==> src/rtl/xiphos_chk_pkg.sv <==
// Shared definitions for the xiphos response checkers: checker state encoding,
// default MISR constants and the 16-bit MISR step.
package xiphos_chk_pkg;

    typedef enum logic [1:0] {
        IDLE = 2'd0,
        RUN  = 2'd1,
        DONE = 2'd2
    } chk_state_e;

    localparam logic [15:0] MISR_POLY_DEFAULT = 16'h1021;
    localparam logic [15:0] MISR_SEED_DEFAULT = 16'hFFFF;

    // Shift left, fold the dropped MSB back through the polynomial, then mix in the data word.
    function automatic logic [15:0] misr16_step(input logic [15:0] sig,
                                                input logic [15:0] data,
                                                input logic [15:0] poly);
        return {sig[14:0], 1'b0} ^ (sig[15] ? poly : 16'h0000) ^ data;
    endfunction

endpackage

==> src/rtl/and16_resp_checker_misr16.sv <==
// 16-bit multiple-input signature register with synchronous seed load and step enable.
// Shared by the AND16 checker and its ALU/ADD16 successors.
module misr16
    import xiphos_chk_pkg::*;
#(
    parameter logic [15:0] POLY = MISR_POLY_DEFAULT,
    parameter logic [15:0] SEED = MISR_SEED_DEFAULT
) (
    input  logic        clk,
    input  logic        rst_n,
    input  logic        load,
    input  logic        en,
    input  logic [15:0] data,
    output logic [15:0] sig
);

    // Load takes priority so a new run always begins from the seed.
    always_ff @(posedge clk or negedge rst_n) begin
        if (!rst_n) begin
            sig <= SEED;
        end else if (load) begin
            sig <= SEED;
        end else if (en) begin
            sig <= misr16_step(sig, data, POLY);
        end
    end

endmodule

==> config.mk <==
export PLATFORM = ihp-sg13g2
export DESIGN_NAME = misr16
export DESIGN_NICKNAME = d
export VERILOG_FILES = /design/src/rtl/xiphos_chk_pkg.sv /design/src/rtl/and16_resp_checker_misr16.sv
export SDC_FILE = /design/constraint.sdc
export NUM_CORES = 1
export LEC_CHECK = 0
export ABC_CLOCK_PERIOD_IN_PS = 1480
export BUFFER_PORTS_ARGS = -buffer_cell sg13g2_buf_2
export CORE_ASPECT_RATIO = 0.8
export CORE_MARGIN = 22
export CORE_UTILIZATION = 24
export DETAILED_ROUTE_END_ITERATION = 10
export REMOVE_ABC_BUFFERS = 1
export SYNTH_ARGS = -nofsm -noshare
export SYNTH_HDL_FRONTEND = slang
export SYNTH_SLANG_ARGS = --single-unit
==> constraint.sdc <==
create_clock -name clk -period 1.48 [get_ports clk]
set_input_delay 0.074 -clock clk [delete_from_list [all_inputs] [get_ports clk]]
set_output_delay 0.074 -clock clk [all_outputs]
set_load 0.01 [all_outputs]
==> results.md, run 1 <==
- The flow ran to the end, and the final reports show no timing, DRC or antenna violations.
- Clock-pin slew was measured on the worst setup and hold paths at 0.04 ns.
- Once placement completed, the tool counted placed cells totaling 124.
- The utilization of the core after routing is 0.301.
- The number of sinks driven by the clock tree is 16.
- The slew at the pin closest to its max-slew limit is 0.191 ns.
- The power consumption is 1.04 mW.
- The first-pass GRT wire length is 5000 µm.
- Measured along the x axis, the die boundary spans 137 µm.
- The proportion of layout cells with a drive suffix above 1 is 0.419.
- In the routed layout, each cell is associated on average with a via count of 4.50.
- Synthesis inferred 16 register bits.
- The count of endpoints failing hold in the final timing report is 0.
- The largest fanout on the critical path is 4.
- For the worst flop-to-flop path, the logic depth is 3.
- The max-fanout violation count is 0.
- Of the total synthesized cell area, the portion taken by AND, OR, NAND and NOR gates is 0.0741.
- The tree is rooted in a sg13g2_buf_4.
- The worst pin sits at a relative slew slack of 0.924.
- The first detailed-routing pass took 2 iterations.
- The number of DRC markers after the initial detailed-route iteration is 21.
- The starting density of the core is 0.250.
- The clock latency on the worst-skew pair is 0.18 ns.
- The global router's overall resource usage is 0.0296.
- The required arrival time at the worst endpoint is 1.54 ns.
- The fraction of synthesized cell area in xor and xnor cells is 0.157.
- Setup repair after global routing left no endpoint under its margin.
- The repair_antennas step left the layout with diodes totalling 0.
- The capture instance of the worst register-to-register path is sig[12].
- The post-synthesis area per instance is 19.4 µm².
- The max-slew violation total from the final report was 0.
- The maximum achievable frequency is 1440 MHz.
- The final layout net count is 151.
- The number of well taps is 0.
- The via count of the first global-routing pass is 722.
- The area added between synthesis and finish is 20.0%.
- The dominant combinational cell family by area after synthesis is multiplexers.
- The buffers inserted during post-CTS setup optimization is 0.
- The largest registers in the layout are sig (16).
- Entering global routing, the biggest net connects 9 pins.
- Max-cap violations in this run came to 0.
- The leakage component of the power is 299 nW.
- 36 I/O pins were placed.
- The most flop-heavy register is sig.
- Dividing the final minimum period by the clock period gives 0.468.
- After filler insertion, the fill cell instance count of the layout stands at 459.
- Tracing the worst setup path back leads to its startpoint at sig[15].
- The number of antenna violations at the first check in global routing came to 0.
- The number of H-tree levels is 2.
- Data on the critical path arrives at its endpoint at 0.76 ns.
- Counting the buffers created by CTS gives 5.
- The shortest period the worst path allows is 0.693 ns.
- The worst clock skew is 0.000595 ns.
- The number of warnings printed during yosys synthesis is 1.
- The final non-filler cell total is 129.
- The remaining global-route overflow is 0.
- The longest clock path from root to sink contains 2 buffers.
- The synthesized netlist contains 11 unique library cells.
- The fraction of the mapped netlist area in compound gates was 0.0218.
- The worst voltage drop across the vdd grid is 4.01 mV.
- The total power per unit cell area is 520 nW/µm².
- After clock tree synthesis, the flow added hold-fix buffers numbering 0.
- The count of final setup violators is 0.
- The biggest area contributor in the post-synthesis netlist is sg13g2_dfrbpq_1.
- The flip-flop count of the largest register, all copies and words added is 16.
- The detailed router placed 581 vias in this run.
- In this run the tool buffered the top-level ports with 35 buffer cells.
- The worst hold path passes through 2 cells.
- Synthesis produced 86 cells.
- The worst setup path is of the reg2reg kind.
- TritonCTS built the clock tree.
- For the final routed database, the setup TNS stands at 0 ns.
- The post-synthesis sequential area ratio is 0.471.
- Dividing the detail-routed wire length by the instance count gives 24.7 µm.
- The die is 119 µm tall.
- The multiplexer share of the synthesized area is 0.161.
- Once detail routing completed, the nets flagged for antenna violations numbered 0.
- Summing every instance area after synthesis gives 1670 µm².
- The area share of the largest cell type after synthesis is 0.471.
- The floorplan die area is 16300 µm².
- The setup slack of the most critical reg-to-reg path is 0.79 ns.
- By area the synthesized netlist is led by sg13g2_dfrbpq_1 47%, sg13g2_xnor2_1 16%, sg13g2_mux2_2 9.6%, sg13g2_mux2_1 6.5%, sg13g2_inv_1 5.6%.
- For this run, design rule violations remaining after detail routing come to 0.
- The nature of the critical path startpoint is a flip-flop.
- Leaving out fill and tap cells, the most frequent cells in the layout are 35 x sg13g2_buf_2, 18 x sg13g2_xnor2_1, 17 x sg13g2_inv_1.
- The library cell used most frequently in the layout, excluding fill and tap cells, is sg13g2_buf_2.
- In this run, post-CTS repair resized a total of 0 instances.
- The reg-to-reg critical path startpoint is sig[15].
- The routed wire length is 3190 µm.
- The class of the tightest hold or removal check is in2reg.
- Once detailed placement completed, the half-perimeter wirelength came to 2660 µm.
- The standard cell core area is 6650 µm².
- The placer congestion estimate is 0.515.
- The worst setup path endpoint is sig[12].
- The initialized floorplan defines 19 standard-cell rows.
- The worst setup path is captured at a flip-flop.
## cell families (layout without fill, tap and decap cells)
logic type	after synthesis	count (layout)
buffers and inverters	20	63
xor gates and xnor gates	18	18
DFF	16	16
muxes	14	14
and+or+nand+nor	14	14
AOI/OAI and AO/OA	4	4
## per-stage QoR
stage,instance area [µm²],hold WS [ns],setup slack (ns)
2_1_floorplan,1570,0.128,0.879
3_3_place_gp,1930,0.283,0.693
3_5_place_dp,1930,0.282,0.692
4_1_cts,2000,0.0874,0.778
5_1_grt,2000,0.0897,0.692
6_report,2000,0.0921,0.787
## worst min-delay path by stage
stage / from / end / slack, ns
6_report: load / sig[6] / 0.09
5_1_grt: load / sig[7] / 0.09
4_1_cts: load / sig[6] / 0.09
3_5_place_dp: load / sig[6] / 0.28
3_3_place_gp: load / sig[6] / 0.28
2_1_floorplan: load / sig[3] / 0.13
## metal layers
metal / vias to the layer above / routed length, µm / GRT usage
Metal5: - / 0 / 0
Metal2: 220 / 1810 / 0.0798
Metal4: 0 / 0 / 0
Metal3: 0 / 1380 / 0.0438
Metal1: 361 / - / -
## critical path, cell delays in order, from the launching register on
cell             delay (ns)
sg13g2_dfrbpq_1        0.25
sg13g2_xnor2_1         0.13
sg13g2_xnor2_1         0.12
sg13g2_a21oi_1         0.08
## report_power, final
group | switching (mW) | total (mW) | internal, mW
Clock | 0.0957 | 0.219 | 0.124
Combinational | 0.0739 | 0.172 | 0.0980
Sequential | 0.0173 | 0.648 | 0.631
Total | 0.187 | 1.04 | 0.852
## layout make-up
cell class,count,area (µm²),area share
clock buffers,5,72.6,0.0363
repair buffers,41,361,0.181
flip-flops and latches,16,784,0.392
inverters,17,92.5,0.0463
multi-input cells,50,689,0.345
## Yosys cell counts
| cell type | instances |
|---|---|
| sg13g2_dfrbpq_1 | 16 |
| sg13g2_buf_2 | 1 |
| sg13g2_a21oi_1 | 2 |
| sg13g2_inv_1 | 17 |
| sg13g2_o21ai_1 | 2 |
| sg13g2_mux2_2 | 8 |
| sg13g2_mux2_1 | 6 |
| sg13g2_nor2_2 | 6 |
| sg13g2_buf_16 | 2 |
| sg13g2_xnor2_1 | 18 |
| sg13g2_nor2_1 | 8 |
Note: power is estimated with default switching activity, not from simulation.
==> inputs of run 2 (changes only) <==
Settings changed: ABC_CLOCK_PERIOD_IN_PS 1480 to 800.
Clock period 1.48 ns to 0.8 ns, I/O delays scaled along.
==> run 2 against run 1 <==
Effect of this change:
- sequential share of layout area shrank 0.21 points
- cell count is the same
- non-clock buffer count stayed put
- critical path type unchanged
- highest routed layer is now Metal4
==> results.md, run 2 (same netlist as run 1, synthesis figures left out) <==
- The flow ran to the end, and the final reports show no timing, DRC or antenna violations.
- Setup repair after global routing left no endpoint under its margin.
- The standard cell core area came to 6650 µm² (unchanged).
- The number of nets still failing antenna checks after routing is 0 (unchanged).
- The number of ports placed on the die boundary was 36 (unchanged).
- The share of the cycle needed by the critical path after routing was 0.793 (+0.325).
- The placed instance area was 1940 µm² (+0.57%).
- The number of antenna violations at the first check in global routing is 0 (unchanged).
- The max-slew violation total from the final report came to 0 (unchanged).
- The min-delay analysis places its worst path in the category in2reg.
- The post-CTS clock slew at the launch and capture registers of the worst setup and hold paths is 0.04 ns (about the same).
- The die outline height is 119 µm (unchanged).
- The max-fanout violation count is 0 (unchanged).
- The post-layout instance area is 2010 µm² (+0.54%).
- The horizontal die dimension is 137 µm (unchanged).
- The post-route DRC violation count is 0 (unchanged).
- The area growth from synthesis to layout is 20.7%.
- The remaining global-route overflow is 0 (unchanged).
- The via count of the first global-routing pass is 735 (+1.8%).
- The nature of the critical path startpoint is a flip-flop.
- The slew at the pin closest to its max-slew limit is 0.231 ns (+0.0396 ns).
- The maximum achievable frequency was 1580 MHz (+9.2%).
- The count of final setup violators is 0 (unchanged).
- The total clock buffers created by CTS came to 5 (unchanged).
- The placed instance count is 124 (unchanged).
- The worst max-slew margin expressed relative to the limit is 0.908 (-0.0158).
- The shortest period the worst path allows was 0.635 ns (-0.0582 ns).
- The floorplan row count is 19 (unchanged).
- The setup slack at placement is 0.159 ns (-0.533 ns).
- The first-pass GRT wire length is 4950 µm (-0.86%).
- The sort of element at the end of the critical path is a flip-flop.
- The average via count per standard cell is 4.77 (+5.9%).
- The number of well taps is 0 (unchanged).
- The class of the most critical setup path is reg2reg.
- The number of H-tree levels is 2 (unchanged).
- The buffers inserted during post-CTS setup optimization is 0 (unchanged).
- The number of violations of the max-capacitance limit is 0 (unchanged).
- The number of buffers inserted by port buffering is 35 (unchanged).
- The worst voltage drop across the vdd grid was 3.89 mV (-3.1%).
- The number of sinks driven by the clock tree was 16 (unchanged).
- The largest fanout on the critical path is 4 (unchanged).
- The clock latency on the worst-skew pair is 0.18 ns (about the same).
- The cell sitting at the root of the clock tree is a sg13g2_buf_4.
- The total negative slack for setup checks is 0 ns (unchanged).
- The global router's overall resource usage is 0.0291 (-0.000496).
- The worst setup slack after layout came to 0.165 ns (-0.622 ns).
- The power consumption is 1.92 mW (+85%).
- Leaving out fill and tap cells, the most frequent cell in the layout is sg13g2_buf_2.
- The floorplan die area is 16300 µm² (unchanged).
- The final non-filler cell total was 129 (unchanged).
- The required arrival time at the worst endpoint was 0.87 ns (-0.67 ns).
- The routed wire length is 3250 µm (+1.9%).
- The count of inserted antenna diode cells is 0 (unchanged).
- The placer congestion estimate is 0.517 (+0.29%).
- The number of DRC markers after the initial detailed-route iteration is 11 (-48%).
- The maximum buffer depth of the clock tree is 2 (unchanged).
- The proportion of layout cells with a drive suffix above 1 is 0.442 (+0.0233).
- The data arrival time at the worst-slack endpoint is 0.70 ns (-0.06 ns).
- The flip-flop count of the largest register, all copies and words added is 16 (unchanged).
- The number of gates given a new drive strength after cts is 0 (unchanged).
- The count of endpoints failing hold in the final timing report was 0 (unchanged).
- The worst clock skew is 0.00389 ns (+0.00329 ns).
- sig holds more flip-flops than any other register.
- The total power per unit cell area is 957 nW/µm² (+84%).
- The iteration count of the initial detailed-routing pass is 4 (+2).
- The pin count of the biggest net entering global routing is 9 (unchanged).
- The largest registers in the layout are sig (16).
- The TritonCTS clock tree is done.
- The final routed wire length divided by cell count was 25.2 µm (+1.9%).
- The final layout net count is 151 (unchanged).
- The leakage component of the power is 295 nW (-1.1%).
- The starting density of the core is 0.250 (unchanged).
- The post-DP HPWL came to 2730 µm (+2.3%).
- The hold buffer count at CTS is 0 (unchanged).
- The setup slack of the most critical reg-to-reg path was 0.17 ns (-0.62 ns).
- Leaving out fill and tap cells, the most frequent cells in the layout are 37 x sg13g2_buf_2, 18 x sg13g2_xnor2_1, 17 x sg13g2_inv_1.
- The total via count in the routed design was 615 (+5.9%).
==> run 2: final timing paths <==
kind                            cells after the start  startpoint  endpoint
worst max-delay path                                3     sig[15]   sig[12]
worst min-delay path                                2        load    sig[9]
worst max register to register                      3     sig[15]   sig[12]
worst min register to register                      2     sig[11]   sig[12]
max in group asynchronous                           2       rst_n    sig[7]
min in group asynchronous                           2       rst_n   sig[14]
==> run 2: cell type report <==
type / instances / area (µm²)
sequential: 16 / 784
timing repair buffer: 41 / 372
fill: 467 / 4640
inverter: 17 / 92.5
clock buffer: 5 / 72.6
multi-input combinational: 50 / 689
==> run 2: worst max-delay path, cell delays in order, from the launching register on <==
cell,delay [ns]
sg13g2_dfrbpq_1,0.23
sg13g2_xnor2_1,0.12
sg13g2_xnor2_1,0.10
sg13g2_a21oi_1,0.07
==> run 2: layer usage <==
layer   share of wire  wire [µm]  vias up  track usage
Metal2           0.55       1780      253       0.0731
Metal4         0.0037         12        0            0
Metal5              0          0        -            0
Metal1              -          -      360            -
Metal3           0.45       1460        2       0.0470
==> run 2: power by group <==
part           switching, mW  internal, mW
clock                  0.177         0.228
combinational          0.135         0.184
sequential            0.0315          1.17
total                  0.344          1.58
==> run 2: stage by stage <==
stage / util / hold WS, ns
finish: 0.302 / 0.0572
global route: 0.302 / 0.0565
CTS: 0.302 / 0.0575
detailed placement: 0.291 / 0.252
global placement: 0.291 / 0.257
floorplan: - / 0.0936
==> inputs of run 3 (changes only) <==
Settings changed: ABC_AREA set to 1.
==> run 3 against run 2 <==
Effect of this change:
- sequential share of layout area grew 1.4 points
- register-to-register slack worse by 0.06 ns
- synthesized cell count is 13% higher
- power rose by 4.4%
- die area fell by 5.0%
- global-route usage grew 0.085 points
- synthesized area down 7.6%
- first-iteration DRC count grew to 2.5 times the previous value
- clock power shrank 2%
- maximum frequency shrank 8.3%
- count of clock-buffer cells in the layout stayed put
- combinational power increased by 13%
- critical endpoint unchanged
- largest cell class unchanged
==> results.md, run 3 <==
- The count of inserted antenna diode cells is 0 (unchanged).
- The slew at the pin closest to its max-slew limit came to 0.124 ns (-0.107 ns).
- The data arrival time at the worst-slack endpoint is 0.75 ns (+0.05 ns).
- The iteration count of the initial detailed-routing pass is 2 (-2).
- The number of gates given a new drive strength after cts was 0 (unchanged).
- The library cells used most frequently in the layout, excluding fill and tap cells, are 39 x sg13g2_buf_2, 19 x sg13g2_inv_1, 16 x sg13g2_nand2_1, 16 x sg13g2_dfrbpq_1.
- The worst max-slew margin expressed relative to the limit is 0.951 (+0.0426).
- The worst setup slack after layout came to 0.108 ns (-0.0571 ns).
- The count of final setup violators was 0 (unchanged).
- The most flop-heavy register is sig.
- The multiplexer share of the synthesized area is 0 (-0.161).
- The leading cell type by number of instances after synthesis is sg13g2_inv_1.
- Clock tree synthesis selected as its root buffer the cell sg13g2_buf_4.
- The required arrival time at the worst endpoint came to 0.86 ns (about the same).
- The post-CTS clock slew at the launch and capture registers of the worst setup and hold paths is 0.04 ns (about the same).
- The total standard cell area after synthesis came to 1540 µm² (-7.6%).
- The placed instance count came to 136 (+9.7%).
- The count of endpoints failing hold in the final timing report is 0 (unchanged).
- The utilization of the core after routing is 0.320 (+0.0174).
- The area share of the largest cell type after synthesis is 0.509 (+0.0388).
- The remaining global-route overflow is 0 (unchanged).
- The number of violations of the max-capacitance limit is 0 (unchanged).
- The run finished with clean final reports.
- The worst clock skew is 0.00366 ns (-0.000233 ns).
- The shortest period the worst path allows came to 0.692 ns (+0.0571 ns).
- The floorplan die area is 15400 µm² (-5.0%).
- The cell type with the highest occurrence count on the critical path is sg13g2_nand2_1.
- The post-route DRC violation count came to 0 (unchanged).
- STA classifies the critical path startpoint as a flip-flop.
- The category of cells accounting for the largest share of critical-path delay is simple AND/OR/NAND/NOR gates.
- The fraction of synthesized cell area in xor and xnor cells is 0.132 (-0.0248).
- The power consumption is 2.01 mW (+4.4%).
- The total via count in the routed design came to 649 (+5.5%).
- The post-synthesis sequential area ratio was 0.509 (+0.0388).
- The leakage component of the power came to 268 nW (-9.2%).
- The most common flop cell mapped by yosys is sg13g2_dfrbpq_1.
- The post-DP HPWL came to 2710 µm (-0.45%).
- The global router's overall resource usage was 0.0300 (+0.000854).
- The worst voltage drop across the vdd grid is 5.12 mV (+32%).
- The number of H-tree levels was 2 (unchanged).
- The maximum buffer depth of the clock tree was 2 (unchanged).
- The number of antenna violations at the first check in global routing came to 0 (unchanged).
- The largest registers in the layout are sig (16).
- The flip-flop count of the largest register, all copies and words added was 16 (unchanged).
- The post-synthesis area per instance is 15.9 µm² (-18%).
- The routed wire length is 3160 µm (-2.8%).
- In the post-synthesis netlist, the biggest area contributors are sg13g2_dfrbpq_1 51%, sg13g2_xor2_1 13%, sg13g2_o21ai_1 8.3%, sg13g2_nand2_1 7.5%, sg13g2_nand2_2 7.1%.
- The number of ports placed on the die boundary was 36 (unchanged).
- The horizontal die dimension is 134 µm (-2.6%).
- The area added between synthesis and finish is 26.2%.
- The sum of buffers and inverters on the critical path is 1 (+1).
- The total power per unit cell area was 1030 nW/µm² (+8.1%).
- The floorplan row count is 18 (-1).
- The min-delay analysis places its worst path in the category in2async.
- The setup slack of the most critical reg-to-reg path is 0.11 ns (-0.06 ns).
- The total negative slack for setup checks is 0 ns (unchanged).
- The capture instance of the worst register-to-register path is sig[12].
- The number of well taps came to 0 (unchanged).
- The fraction of the mapped netlist area in compound gates was 0.0825 (+0.0608).
- The post-synthesis cell count came to 97 (+13%).
- STA classifies the critical path endpoint as a flip-flop.
- Counting instances in the post-synthesis netlist gives the leading cell types as 19 x sg13g2_inv_1, 16 x sg13g2_dfrbpq_1, 16 x sg13g2_nand2_1.
- Traced cell by cell, the critical path runs through inv_1 > nand2_1 > nand2_1 > nand2_1 > nand3_1 > nand2_1.
- The first-pass GRT wire length is 4890 µm (-1.3%).
- The clock latency on the worst-skew pair is 0.18 ns (about the same).
- The total clock buffers created by CTS was 5 (unchanged).
- The proportion of layout cells with a drive suffix above 1 was 0.397 (-0.0447).
- The pin count of the biggest net entering global routing is 9 (unchanged).
- The most critical setup path has its startpoint at sig[15].
- The largest stage delay on the critical path came to 0.21 ns (-0.02 ns).
- The simple-gate share of the synthesized area was 0.184 (+0.110).
- The average via count per standard cell came to 4.60 (-3.5%).
- The final routed wire length divided by cell count is 22.4 µm (-11%).
- The final layout net count was 163 (+7.9%).
- The number of DRC markers after the initial detailed-route iteration is 28 (+17).
- The placer congestion estimate came to 0.546 (+5.7%).
- The buffers inserted during post-CTS setup optimization is 0 (unchanged).
- The largest fanout on the critical path was 4 (unchanged).
- The cell depth of the worst setup path is 6 (+3).
- The die outline height came to 116 µm (-2.4%).
- The standard cell core area is 6070 µm² (-8.7%).
- The max-fanout violation count is 0 (unchanged).
- sg13g2_dfrbpq_1 takes more of the synthesized area than any other cell.
- The placed instance area is 1870 µm² (-3.6%).
- The post-layout instance area is 1940 µm² (-3.4%).
- The via count of the first global-routing pass is 761 (+3.5%).
- The dominant combinational cell family by area after synthesis is simple AND/OR/NAND/NOR gates.
- Setup repair after global routing left no endpoint under its margin.
- The final-layout worst hold slack was 0.0716 ns (+0.0143 ns).
- The library cell used most frequently in the layout, excluding fill and tap cells, is sg13g2_buf_2.
- The number of warnings printed during yosys synthesis came to 1 (unchanged).
- The number of storage elements in the synthesis netlist is 16 (unchanged).
- The share of the cycle needed by the critical path after routing is 0.865 (+0.0713).
- The number of nets still failing antenna checks after routing is 0 (unchanged).
- The reg-to-reg critical path startpoint is sig[15].
- The hold buffer count at CTS was 0 (unchanged).
- The length in cells of the worst reg-to-reg path is 6 (+3).
- The class of the most critical setup path is reg2reg.
- The starting density of the core was 0.253 (+0.00294).
- The worst setup path endpoint is sig[12].
- The TritonCTS clock tree is done.
- On the critical path, the stage with the largest delay is an instance of sg13g2_dfrbpq_1.
- The number of sinks driven by the clock tree came to 16 (unchanged).
- The max-slew violation total from the final report was 0 (unchanged).
- The setup slack at placement is 0.105 ns (-0.0535 ns).
- The maximum achievable frequency is 1450 MHz (-8.3%).
- The number of buffers inserted by port buffering came to 35 (unchanged).
- The count of different cell masters after synthesis was 10 (-1).
- The final non-filler cell total came to 141 (+9.3%).
==> run 3: final cells by class <==
class,instances,area [µm²]
Clock buffer,5,72.6
Fill cell,401,4130
Inverter,19,103
Multi-Input combinational cell,60,613
Sequential cell,16,784
Timing Repair Buffer,41,368
==> run 3: cells by family (layout without fill, tap and decap cells) <==
| group | Yosys count | in the layout |
|---|---|---|
| simple gates | 32 | 32 |
| buf+inv | 21 | 65 |
| flops | 16 | 16 |
| compound gates | 14 | 14 |
| xor+xnor | 14 | 14 |
==> run 3: per-layer routing <==
layer / wire, µm / share of wire / track usage / vias up
Metal1: - / - / - / 392
Metal2: 1490 / 0.47 / 0.0605 / 257
Metal3: 1670 / 0.53 / 0.0591 / 0
Metal4: 0 / 0 / 0 / 0
Metal5: 0 / 0 / 0 / -
==> run 3: where the power goes <==
group          total, mW  switching, mW  internal, mW
combinational      0.359          0.191         0.168
sequential          1.25         0.0425          1.21
clock              0.396          0.167         0.228
total               2.01          0.400          1.61
==> run 3: how the worst min path moves through the flow <==
| stage | startpoint | to | slack [ns] | cells past startpoint |
|---|---|---|---|---|
| 6_report | rst_n | sig[8] | 0.07 | 1 |
| 5_1_grt | rst_n | sig[8] | 0.07 | 1 |
| 2_1_floorplan | rst_n | sig[0] | 0.14 | 0 |
| 3_3_place_gp | en | sig[12] | 0.25 | 4 |
| 3_5_place_dp | rst_n | sig[8] | 0.26 | 1 |
| 4_1_cts | rst_n | sig[8] | 0.07 | 1 |
